<file path="src/rtl/periph_pkg.sv">
// periph_pkg: shared constants for the SPI-mapped peripheral bundle.
//   DW       register / FIFO entry width
//   DEPTH    packet FIFO storage entries
//   PTR_W    FIFO pointer width (pointers wrap modulo DEPTH)
//   CNT_W    width of the FIFO write/read byte counters (saturating)
//   reg_addr_e  register map seen by the regwrap decoder
package periph_pkg;

    localparam int unsigned DW    = 8;
    localparam int unsigned DEPTH = 64;
    localparam int unsigned PTR_W = $clog2(DEPTH);
    localparam int unsigned CNT_W = 8;

    typedef enum logic [7:0] {
        REG_GPO       = 8'h02,
        REG_LED       = 8'h03,
        REG_FIFO_LEN  = 8'h04,
        REG_FIFO_DATA = 8'h05
    } reg_addr_e;

    // Counters stick at all-ones instead of wrapping.
    function automatic logic [CNT_W-1:0] sat_inc(input logic [CNT_W-1:0] v);
        return (v == '1) ? v : v + 1'b1;
    endfunction

endpackage

</file>
<file path="src/rtl/pkt_fifo.sv">
// pkt_fifo: length-bounded packet FIFO core (reused for tx/rx packet FIFOs).
// Ports:
//   clk, reset            clock, synchronous active-high reset
//   rd_en / data_out      pop head onto registered data_out (0x00 when empty)
//   wr_en / data_in       push a byte unless full
//   len_wr_en / len_in    set packet length and flush all content
//   len_rd_en / len_out   registered length readback
//   full                  write count reached length (or DEPTH)
//   read_complete         read count reached a non-zero length
module pkt_fifo
    import periph_pkg::*;
#(
    parameter int unsigned DW    = periph_pkg::DW,
    parameter int unsigned DEPTH = periph_pkg::DEPTH
) (
    input  logic          clk,
    input  logic          reset,
    input  logic          rd_en,
    input  logic          wr_en,
    input  logic [DW-1:0] data_in,
    output logic [DW-1:0] data_out,
    input  logic          len_rd_en,
    input  logic          len_wr_en,
    input  logic [DW-1:0] len_in,
    output logic [DW-1:0] len_out,
    output logic          full,
    output logic          read_complete
);

    localparam int unsigned AW = $clog2(DEPTH);
    localparam logic [CNT_W-1:0] DEPTH_CNT = CNT_W'(DEPTH);

    logic [DW-1:0]    mem [DEPTH];
    logic [AW-1:0]    wr_ptr, rd_ptr;
    logic [CNT_W-1:0] wr_cnt, rd_cnt;
    logic [DW-1:0]    len;
    logic             push, pop;

    assign full          = ((len != '0) && (wr_cnt >= CNT_W'(len))) || (wr_cnt == DEPTH_CNT);
    assign read_complete = (len != '0) && (rd_cnt >= CNT_W'(len));

    // A length write wins over a same-cycle push/pop. Pop compares registered
    // counts, so it never sees a push issued in the same cycle.
    assign push = wr_en && !full && !len_wr_en;
    assign pop  = rd_en && (rd_cnt < wr_cnt) && !len_wr_en;

    // Storage is not reset; the flushed pointers/counts make old data unreachable.
    always_ff @(posedge clk) begin
        if (push) mem[wr_ptr] <= data_in;
    end

    always_ff @(posedge clk) begin
        if (reset) begin
            len      <= '0;
            len_out  <= '0;
            data_out <= '0;
            wr_ptr   <= '0;
            rd_ptr   <= '0;
            wr_cnt   <= '0;
            rd_cnt   <= '0;
        end else begin
            if (len_rd_en) len_out <= len;
            if (len_wr_en) begin
                len    <= len_in;
                wr_ptr <= '0;
                rd_ptr <= '0;
                wr_cnt <= '0;
                rd_cnt <= '0;
            end else begin
                if (push) begin
                    wr_ptr <= wr_ptr + 1'b1;
                    wr_cnt <= sat_inc(wr_cnt);
                end
                if (pop) begin
                    data_out <= mem[rd_ptr];
                    rd_ptr   <= rd_ptr + 1'b1;
                    rd_cnt   <= sat_inc(rd_cnt);
                end else if (rd_en) begin
                    data_out <= '0;
                end
            end
        end
    end

endmodule

</file>
<file path="src/rtl/fifo_gpo_led_periph.sv">
// fifo_gpo_led_periph: register targets behind the SPI register decoder.
// Ports:
//   clk, reset                      clock, synchronous active-high reset
//   fifo_*                          packet FIFO data/length strobes, buses, full/read_complete
//   gpo_rd_en, gpo_wr_en, gpo_data_in, gpo_data_out, gpo_pins[6:0]
//   led_rd_en, led_wr_en, led_data_in, led_data_out, led0, led1
// All readbacks are registered (valid the cycle after rd_en) and hold until the next rd_en.
module fifo_gpo_led_periph
    import periph_pkg::*;
#(
    parameter int unsigned DW    = periph_pkg::DW,
    parameter int unsigned DEPTH = periph_pkg::DEPTH
) (
    input  logic          clk,
    input  logic          reset,
    input  logic          fifo_rd_en,
    input  logic          fifo_wr_en,
    input  logic [DW-1:0] fifo_data_in,
    output logic [DW-1:0] fifo_data_out,
    input  logic          fifo_len_rd_en,
    input  logic          fifo_len_wr_en,
    input  logic [DW-1:0] fifo_len_in,
    output logic [DW-1:0] fifo_len_out,
    output logic          fifo_full,
    output logic          fifo_read_complete,
    input  logic          gpo_rd_en,
    input  logic          gpo_wr_en,
    input  logic [DW-1:0] gpo_data_in,
    output logic [DW-1:0] gpo_data_out,
    output logic [6:0]    gpo_pins,
    input  logic          led_rd_en,
    input  logic          led_wr_en,
    input  logic [DW-1:0] led_data_in,
    output logic [DW-1:0] led_data_out,
    output logic          led0,
    output logic          led1
);

    logic [DW-1:0] gpo_reg, led_reg;

    pkt_fifo #(.DW(DW), .DEPTH(DEPTH)) u_fifo (
        .clk           (clk),
        .reset         (reset),
        .rd_en         (fifo_rd_en),
        .wr_en         (fifo_wr_en),
        .data_in       (fifo_data_in),
        .data_out      (fifo_data_out),
        .len_rd_en     (fifo_len_rd_en),
        .len_wr_en     (fifo_len_wr_en),
        .len_in        (fifo_len_in),
        .len_out       (fifo_len_out),
        .full          (fifo_full),
        .read_complete (fifo_read_complete)
    );

    always_ff @(posedge clk) begin
        if (reset) begin
            gpo_reg      <= '0;
            gpo_data_out <= '0;
            led_reg      <= '0;
            led_data_out <= '0;
        end else begin
            if (gpo_wr_en) gpo_reg      <= gpo_data_in;
            if (gpo_rd_en) gpo_data_out <= gpo_reg;
            if (led_wr_en) led_reg      <= led_data_in;
            if (led_rd_en) led_data_out <= led_reg;
        end
    end

    assign gpo_pins = gpo_reg[6:0];
    assign led0     = led_reg[0];
    assign led1     = led_reg[1];

endmodule

</file>
<file path="config.mk">
export PLATFORM = asap7
export DESIGN_NAME = fifo_gpo_led_periph
export DESIGN_NICKNAME = d
export VERILOG_FILES = /design/src/rtl/periph_pkg.sv /design/src/rtl/pkt_fifo.sv /design/src/rtl/fifo_gpo_led_periph.sv
export SDC_FILE = /design/constraint.sdc
export NUM_CORES = 1
export LEC_CHECK = 0
export ABC_AREA = 1
export BUFFER_PORTS_ARGS = -buffer_cell BUFx2_ASAP7_75t_R
export CAP_MARGIN = 25
export CORE_UTILIZATION = 45
export CORNER = BC
export DETAILED_ROUTE_END_ITERATION = 7
export MAX_ROUTING_LAYER = M5
export SKIP_LAST_GASP = 1
export SLEW_MARGIN = 20
export SYNTH_ARGS = -nofsm -noshare
export SYNTH_HDL_FRONTEND = slang
export SYNTH_SLANG_ARGS = --single-unit
</file>
<file path="constraint.sdc">
# times in ps, capacitances in fF
create_clock -name clk -period 264 [get_ports clk]
set_input_delay 26.4 -clock clk [delete_from_list [all_inputs] [get_ports clk]]
set_output_delay 26.4 -clock clk [all_outputs]
set_load 2 [all_outputs]
</file>
Word-level counts from Yosys, hierarchy flattened
Memory sizes are Yosys's and may differ from the RTL's. A register that Yosys moved wholly into a read port is not among the register bits.
Cells that the tools add are included.
{ "word_totals": {"ff_bits": 84, "ramBits": 512, "in_bits": 42, "out_inout_bits": 43, "word_cells": 46, "mem_count": 1} }
{ "op_classes": {"n_addsub": 4, "n_lt_le_gt_ge": 3, "eq_ne": 3, "muxes": 6, "n_bitwise": 3, "n_reduce_logical": 15} }
{ "memory_table": {"columns": ["memory", "words", "width", "rd", "rd_clocked_by_memory_dff", "write_ports", "line_no", "rtl"], "rows": [
  ["u_fifo.mem", 64, 8, 1, 1, 1, "pkt_fifo.sv:33", "logic [DW-1:0] mem [DEPTH];"]
]} }
{ "op_table": {"columns": ["cell", "count"], "rows": [
  ["adder 8 x 1 -> 8 bit, second input constant", 2],
  ["equality test 8 bit, second input constant", 2],
  [">= comparator 8 bit", 2],
  ["2-to-1 mux 8 bit", 2],
  ["adder 6 x 1 -> 6 bit, second input constant", 2],
  ["2-to-1 mux 6 bit", 2],
  ["equality test 8 x 7 -> 1 bit, second input constant", 1],
  ["less-than comparator 8 bit", 1],
  ["nonzero test 8 bit", 1],
  ["logical AND 1 bit", 6],
  ["AND reduction 2 bit", 3],
  ["inverter 1 bit", 3],
  ["zero test 1 bit", 2],
  ["2-to-1 mux 1 bit", 2],
  ["nonzero test 2 bit", 1],
  ["OR reduction 2 bit", 1],
  ["logical OR 1 bit", 1]
]} }

Logic depth before layout (Yosys ltp)
Gate-level depths: netlist (run 1).
{ "logic_depth": {"word_depth": 8, "mapped_depth": 13, "mapped_depth_nobuf": 10} }

By module
A second synthesis (run 1) with hierarchy kept.
{ "unflattened": {"hier_cells": 4303, "area_unflattened_um2": 542.303} }
{ "modules_own_cells": {"columns": ["module", "instances", "cells_each", "area_each_um2", "seq_area_each_um2"], "rows": [
  ["pkt_fifo", 1, 4126, 518.319, 166.212],
  ["fifo_gpo_led_periph", 1, 177, 23.984, 9.331]
]} }

Worst setup path before layout (run 1)
No wires, ideal clock.
{ "synth_path": {"path_type": "reg2reg", "from": "register u_fifo.len[4]", "to": "memory u_fifo.mem[26][1]", "setup_time_ps": 15.4, "arrival_ps": 220.1, "required_ps": 248.6, "slack_ps": 28.5, "path_stages_with_launch": 13, "path_buffers": 3, "period_less_slack_ps": 235.5, "cell_sequence": "DFFHQNx1 -> XOR2x2 -> INVx2 -> NAND2x1 -> NOR2x1 -> OAI21x1 -> AOI21x1 -> NOR3x1 -> BUFx12f -> BUFx12f -> BUFx12f -> AO21x1 -> NAND2x2"} }
{ "synth_via": {"elab_chain_cells": 8, "elab_cells_between_ends": 9, "cone_classes": "order compare (1); mux (2); reduce/logical (6)"} }
{ "synth_rtl": {"columns": ["item", "line_no", "rtl"], "rows": [
  ["from (decl)", "pkt_fifo.sv:36", "logic [DW-1:0] len;"],
  ["from (signal assigned)", "pkt_fifo.sv:64", "len <= len_in;"],
  [">= comparator 8 bit or nonzero test 8 bit (tied branches)", "pkt_fifo.sv:39", "assign full = ((len != '0) && (wr_cnt >= CNT_W'(len))) || (wr_cnt == DEPTH_CNT);"],
  ["logical AND 1 bit (*)", "pkt_fifo.sv:39", null],
  ["logical OR 1 bit (*)", "pkt_fifo.sv:39", null],
  ["zero test 1 bit (*)", "pkt_fifo.sv:44", "assign push = wr_en && !full && !len_wr_en;"],
  ["logical AND 1 bit (*) (2 in a row)", "pkt_fifo.sv:44", null],
  ["2-to-1 mux 1 bit (*)", "pkt_fifo.sv:49", "if (push) mem[wr_ptr] <= data_in;"],
  ["2-to-1 mux 1 bit (not written as such) (*)", "pkt_fifo.sv:49", null],
  ["to (decl)", "pkt_fifo.sv:33", null]
]} }
Every way passes the cells marked *; elsewhere a longest branch is shown, timed or not.

Final worst setup path (run 1)
{ "layout_path": {"from": "register u_fifo.wr_cnt[7]", "to": "memory u_fifo.mem[52][0]"} }
{ "layout_via": {"elab_chain_cells": 8, "elab_cells_between_ends": 9, "cone_classes": "order compare (1); eq/ne (1); mux (2); reduce/logical (5)"} }
{ "layout_rtl": {"columns": ["item", "line_no", "rtl"], "rows": [
  ["from (decl)", "pkt_fifo.sv:35", "logic [CNT_W-1:0] wr_cnt, rd_cnt;"],
  ["from (signal assigned)", "pkt_fifo.sv:72", "wr_cnt <= sat_inc(wr_cnt);"],
  [">= comparator 8 bit", "pkt_fifo.sv:39", null],
  ["logical AND 1 bit", "pkt_fifo.sv:39", null],
  ["logical OR 1 bit (*)", "pkt_fifo.sv:39", null],
  ["zero test 1 bit (*)", "pkt_fifo.sv:44", null],
  ["logical AND 1 bit (*) (2 in a row)", "pkt_fifo.sv:44", null],
  ["2-to-1 mux 1 bit (*)", "pkt_fifo.sv:49", null],
  ["2-to-1 mux 1 bit (not written as such) (*)", "pkt_fifo.sv:49", null]
]} }
Marked as above.

==> flow_metrics.env, run 1 <==
export IMPL_grt_pass1_wl_um=17300
export IMPL_fin_area_um2=588
export IMPL_finClkSkew_ps=9.80
export IMPL_status="finished with violations"
export IMPL_start_util_pct=45.5
export IMPL_hold_start="fifo_data_in[5]"
export IMPL_clk_pin_slew_ps=15
export IMPL_maxSlewViolCount=0
export IMPL_violations="setup timing"
export IMPL_setup_ws_ps=-10.4
export IMPL_largest_reg_flops=512
export IMPL_dpl_hpwl_um=7680
export IMPL_dr_wl_m4_um=637
export IMPL_wire_per_inst_um=2.44
export IMPL_yosysTopAreaCell="DFFHQNx1"
export IMPL_cp_required_ps=324
export IMPL_hp_class="primary input to register"
export IMPL_cp_arrival_ps=334
export IMPL_post_route_min_period_ps=274
export IMPL_drt_initial_drc_count=532
export IMPL_setup_viol=145
export IMPL_syn_avg_cell_area_um2=0.130
export IMPL_rsz0062_at_grt="true"
export IMPL_nets=4447
export IMPL_worst_setup_path_start_kind="register"
export IMPL_grt_max_degree=49
export IMPL_m3_length_um=5640
export IMPL_synth_area_um2=548
export IMPL_vdd_drop_max_v=0.00597
export IMPL_grt_pass1_vias=30500
export IMPL_cts_root_buf="BUFx8"
export IMPL_grtUsageTotal_pct=13.1
export IMPL_viasPerCell=7.27
export IMPL_regArea_um2=176
export IMPL_worstMarginPinSlew_ps=145
export IMPL_area_delta_synth_final_pct=7.29
export IMPL_num_io_pins=85
export IMPL_crit_path_max_fanout=13
export IMPL_ff2ff_setup_slack_ps=-10
export IMPL_async_flop_share_pct=0
export IMPL_totalWireLength_um=11600
export IMPL_h_tree_depth=2
export IMPL_synthCells=4227
export IMPL_cts_sinks=602
export IMPL_wl_m2_um=5190
export IMPL_die_width_um=36.9
export IMPL_synthesis_nets=4269
export IMPL_drc=0
export IMPL_antenna_cells=0
export IMPL_ant_nets=0
export IMPL_drive_gt1_share_pct=24.2
export IMPL_slew_headroom_pct=54.7
export IMPL_grt_overflow=0
export IMPL_synth_distinct_cells=36
export IMPL_coreArea_um2=1200
export IMPL_yosys_warnings=1
export IMPL_hold_viol=0
export IMPL_pre_cts_ws_ps=-1.74
export IMPL_cap_violations=0
export IMPL_drt_pass1_iter_count=4
export IMPL_dieArea_um2=1360
export IMPL_cts_buffers=36
export IMPL_ys_seq_area_share_pct=32.0
export IMPL_gp_congestion=0.611
export IMPL_fin_crit_sh_pct=104
export IMPL_synth_top_cell_area_share_pct=32.0
export IMPL_rr_endpoint="u_fifo.mem[52][0]"
export IMPL_fillCellCount=6048
export IMPL_r2r_cells=11
export IMPL_power_density_nw_per_um2=12300
export IMPL_cts_tree="built"
export IMPL_whs_path_depth=4
export IMPL_synth_area_leaders="DFFHQNx1 (32%), NAND2x1 (16%), NAND3x1 (15%)"
export IMPL_multi_input_area_um2=316
export IMPL_cts_buffer_depth=3
export IMPL_std_cell_rows=128
export IMPL_final_common_cell="NAND2x1"
export IMPL_p_leak_uw=0.429
export IMPL_clock_latency_ps=78
export IMPL_chipHeight_um=36.9
export IMPL_layout_common_cells="NAND2x1 (1001), DFFHQNx1 (595), NAND3x1 (521)"
export IMPL_worstHoldEndpoint="u_fifo.mem[22][5]"
export IMPL_ys_flop_type="DFFHQNx1"
export IMPL_synth_seq_cells=602
export IMPL_post_dp_cell_area_um2=549
export IMPL_max_freq_mhz=3640
export IMPL_path_class="register to register"
export IMPL_numPortBuffers=84
export IMPL_r2r_start="u_fifo.wr_cnt[7]"
export IMPL_critPathCaptureType="register"
export IMPL_highest_layer="M5"
export IMPL_regMostFlops="u_fifo.mem"
export IMPL_num_vias=34500
-- kinds of logic (layout without fill, tap and decap cells) --
family	after synthesis	after routing	share of synthesized area [%]
adders and majority gates	1	1	0.0240
DFF	602	602	32.0
xor gates and xnor gates	22	22	0.644
and+or+nand+nor	1844	1844	36.8
buffers and inverters	712	915	10.4
AOI/OAI and AO/OA	1046	1046	20.1
-- worst max-delay path: stages, from the launching register on --
cell and delay (ps):
DFFHQNx2 48, XOR2x2 25, BUFx3 14, OAI21x1 9, AOI21x1 10, AOI21x1 16, NOR3x2 22, BUFx4f 25
BUFx6f 18, NAND2x2 33, NAND2x1 12, NAND2x1 9
-- synthesized netlist by cell type, drive strengths merged (28+ instances only) --
cell type	count
NAND2	1038
DFFHQN	602
NAND3	521
AOI21	409
BUF	384
AO21	358
INV	328
OR2	153
OA21	132
OAI21	99
AND2	80
OA211	32
NOR2	28
-- layer usage --
| metal | GRT usage (%) | vias up |
|---|---|---|
| M7 | - | - |
| M6 | - | 0 |
| M5 | 1.20 | 0 |
| M4 | 1.48 | 81 |
| M3 | 20.1 | 1099 |
| M2 | 25.9 | 19300 |
| M1 | - | 14000 |
-- per-stage QoR --
stage / util (%) / power [uW] / hold slack, ps / cells / TNS (ps)
5_1_grt: 48.8 / 7390 / 2.22 / 4751 / -3141
4_1_cts: 47.9 / 7210 / 0.295 / 4699 / -35.7
3_5_place_dp: 45.6 / 4360 / 41.9 / 4488 / -9.00
2_1_floorplan: - / 4310 / 31.5 / 4227 / 0
6_report: 48.8 / 7230 / 6.97 / 4751 / -421
3_3_place_gp: 45.6 / 4360 / 41.6 / 4488 / 0
-- area by class of cell --
| cell class | instances | area share (%) |
|---|---|---|
| sequential | 602 | 29.9 |
| clock buffer | 57 | 2.49 |
| inverter | 328 | 2.48 |
| timing repair buffer | 524 | 9.70 |
| clock inverter | 6 | 0.136 |
| multi-input combinational | 2913 | 53.7 |
| tap | 321 | 1.59 |
-- worst max path at each step --
stage	from	end	slack [ps]
finish	u_fifo.wr_cnt[7]	u_fifo.mem[52][0]	-10
global route	u_fifo.wr_cnt[7]	u_fifo.mem[5][0]	-17
CTS	u_fifo.wr_cnt[7]	fifo_full	-4
detailed placement	u_fifo.wr_cnt[6]	u_fifo.mem[37][5]	-2
global placement	u_fifo.wr_cnt[6]	u_fifo.mem[37][0]	0.7
floorplan	u_fifo.len[4]	u_fifo.mem[26][1]	29
-- timing repair --
| action | in CTS | in global routing |
|---|---|---|
| setup buffers | 17 | 42 |
| pin swaps | 7 | 73 |
| hold buffers | 131 | 0 |
| resized for setup | 16 | 106 |
| cloned | 0 | 13 |
| endpoints found under the setup margin | 15 | 420 |
| endpoints found under the hold margin | 100 | 0 |
-- report_power, final --
part	internal [uW]	total, uW	switching (uW)
combinational	339	842	502
clock	1560	2870	1310
sequential	3500	3520	24.6
total	5390	7230	1840
No activity file was read; power rests on OpenSTA's default activity.
==> run 2: changes to the inputs <==
--- a/config.mk
+++ b/config.mk
@@ -8,6 +8,7 @@
 export ABC_AREA = 1
 export BUFFER_PORTS_ARGS = -buffer_cell BUFx2_ASAP7_75t_R
 export CAP_MARGIN = 25
+export CORE_MARGIN = 1.2
 export CORE_UTILIZATION = 45
 export CORNER = BC
 export DETAILED_ROUTE_END_ITERATION = 7
==> run 2 against run 1 <==
  * The run still ends with setup timing unresolved
  * Critical path type unchanged
  * Critical path depth rose by 2
  * Worst setup slack improved by 3.7 ps
  * Critical endpoint is now u_fifo.mem[54][7]
  * Global-route usage decreased by 0.17 points
  * Cell count about the same
  * Largest power group unchanged
  * Power down 2.4%
  * Combinational power grew 4.6%
  * Cell area rose by 0.42%
==> flow_metrics.env, run 2 (synthesized netlist as in run 1, its figures left out) <==
export IMPL_status="finished with violations"
export IMPL_violations="setup timing"
export IMPL_num_io_pins=85
export IMPL_hold_viol=0
export IMPL_grt_overflow=0
export IMPL_rr_endpoint="u_fifo.mem[54][7]"
export IMPL_critPathSlowestCell="DFFHQNx2"
export IMPL_viasPerCell=7.36
export IMPL_layout_common_cells="NAND2x1 (1004), DFFHQNx1 (591), NAND3x1 (521)"
export IMPL_m3_length_um=5780
export IMPL_cts_tree="built"
export IMPL_chipHeight_um=37.3
export IMPL_max_freq_mhz=3690
export IMPL_worst_setup_path_start_kind="register"
export IMPL_rsz0062_at_grt="true"
export IMPL_cp_endpoint="u_fifo.mem[54][7]"
export IMPL_dieArea_um2=1390
export IMPL_die_width_um=37.3
export IMPL_regMostFlops="u_fifo.mem"
export IMPL_std_cell_rows=128
export IMPL_vdd_drop_max_v=0.00587
export IMPL_r2r_start="u_fifo.wr_cnt[6]"
export IMPL_grtUsageTotal_pct=12.9
export IMPL_num_vias=35000
export IMPL_path_common_cell="NAND2x1"
export IMPL_final_common_cell="NAND2x1"
export IMPL_cpPeakStageDelay_ps=51
export IMPL_p_leak_uw=0.431
export IMPL_fin_crit_sh_pct=103
export IMPL_clk_pin_slew_ps=19
export IMPL_drive_gt1_share_pct=24.2
export IMPL_hp_class="primary input to register"
export IMPL_path_buf_inv=4
export IMPL_startpoint="u_fifo.wr_cnt[6]"
export IMPL_grt_pass1_vias=30700
export IMPL_h_tree_depth=2
export IMPL_crit_path_max_fanout=8
export IMPL_clock_latency_ps=76
export IMPL_cp_required_ps=326
export IMPL_path_class="register to register"
export IMPL_drc=0
export IMPL_start_util_pct=45.5
export IMPL_setup_ws_ps=-6.71
export IMPL_pre_cts_ws_ps=-10.6
export IMPL_dpl_hpwl_um=7840
export IMPL_coreArea_um2=1200
export IMPL_regArea_um2=176
export IMPL_largest_reg_flops=512
export IMPL_critPathCaptureType="register"
export IMPL_maxSlewViolCount=0
export IMPL_power_density_nw_per_um2=12000
export IMPL_drt_pass1_iter_count=6
export IMPL_post_route_min_period_ps=271
export IMPL_ant_nets=0
export IMPL_gp_congestion=0.624
export IMPL_cts_buffers=35
export IMPL_dr_wl_m4_um=663
export IMPL_cap_violations=0
export IMPL_area_delta_synth_final_pct=7.74
export IMPL_cts_root_buf="BUFx8"
export IMPL_setup_viol=86
export IMPL_cp_depth=13
export IMPL_slew_headroom_pct=46.9
export IMPL_cp_arrival_ps=333
export IMPL_antenna_cells=0
export IMPL_cts_buffer_depth=3
export IMPL_finClkSkew_ps=9.04
export IMPL_ff2ff_setup_slack_ps=-7
export IMPL_wl_m2_um=5280
export IMPL_wire_per_inst_um=2.49
export IMPL_cp_cell_sequence="XNOR2x2 -> NAND2x1 -> NOR2x1 -> OAI21x1 -> AOI21x1 -> NOR3x2 -> BUFx6f -> BUFx12f -> BUFx12f -> BUFx6f -> NAND2x2 -> NAND2x1 -> NAND2x1"
export IMPL_fin_worst_hold_slack_ps=5.73
export IMPL_multi_input_area_um2=316
export IMPL_worstMarginPinSlew_ps=170
export IMPL_grt_max_degree=67
export IMPL_totalWireLength_um=11800
export IMPL_grt_pass1_wl_um=17600
export IMPL_cts_sinks=602
export IMPL_fillCellCount=6028
export IMPL_numPortBuffers=84
export IMPL_drt_initial_drc_count=606
export IMPL_nets=4446
export IMPL_crit_family="simple AND/OR/NAND/NOR gates"
export IMPL_r2r_cells=13
run 2: changes by cell type in the layout (fill, tap and decap cells not counted), sizes merged:
cell | previous run | this run
BUF | 581 | 574
INV | 333 | 336
run 2: worst min-delay path by stage:
stage | startpoint | endpoint | slack (ps) | depth (start not counted)
finish | led_data_in[6] | led_reg[6] | 6 | 5
floorplan | gpo_data_in[0] | gpo_reg[0] | 32 | 1
global placement | u_fifo.mem[62][1] | u_fifo.mem[62][1] | 42 | 2
global route | led_data_in[6] | led_reg[6] | 2 | 5
CTS | led_data_in[6] | led_reg[6] | 0.1 | 5
detailed placement | u_fifo.mem[62][6] | u_fifo.mem[62][6] | 42 | 2
run 2: final cells by class:
cell class / count / share of cell area [%]
inverter: 328 / 2.48
timing repair buffer: 524 / 10.4
clock buffer: 50 / 2.15
multi-input combinational: 2913 / 53.5
tap: 321 / 1.59
sequential: 602 / 29.8
clock inverter: 9 / 0.175
run 2: report_power, final:
part           switching (uW)  internal (uW)  leakage [uW]  total [uW]
Clock                    1300           1350        0.0131        2650
Combinational             508            373         0.332         881
Sequential               24.8           3500        0.0857        3520
run 2: worst reg2reg max path: stages, from the launching register on:
cell	delay (ps)
DFFHQNx2	51
XNOR2x2	25
NAND2x1	7
NOR2x1	9
OAI21x1	9
AOI21x1	16
NOR3x2	19
BUFx6f	19
BUFx12f	14
BUFx12f	27
BUFx6f	18
NAND2x2	22
NAND2x1	10
NAND2x1	10
run 2: per-layer routing:
metal | share of wire [%] | vias up | GRT usage, %
M1 | - | 14000 | -
M2 | 45 | 19800 | 25.4
M3 | 49 | 1079 | 20.0
M4 | 5.6 | 74 | 1.66
M5 | 0.88 | 0 | 0.845
M6 | 0 | 0 | -
M7 | 0 | - | -
run 2: metrics by stage:
stage / area (um2) / power [uW] / std cells / setup TNS, ps / utilization, %
global route: 590 / 7210 / 4747 / -1165 / 49.0
detailed placement: 551 / 4370 / 4497 / -474 / 45.8
floorplan: 548 / 4310 / 4227 / 0 / -
CTS: 578 / 7010 / 4709 / -70.1 / 48.0
global placement: 551 / 4360 / 4497 / -66.1 / 45.8
finish: 590 / 7060 / 4747 / -163 / 49.0
run 2: what timing repair did:
item | 4_1_cts | 5_1_grt
gates cloned | 4 | 13
setup buffers | 23 | 28
hold buffers | 126 | 0
setup endpoints to repair | 179 | 459
resized for setup | 23 | 125
hold endpoints to repair | 64 | 0
pin swaps | 11 | 91
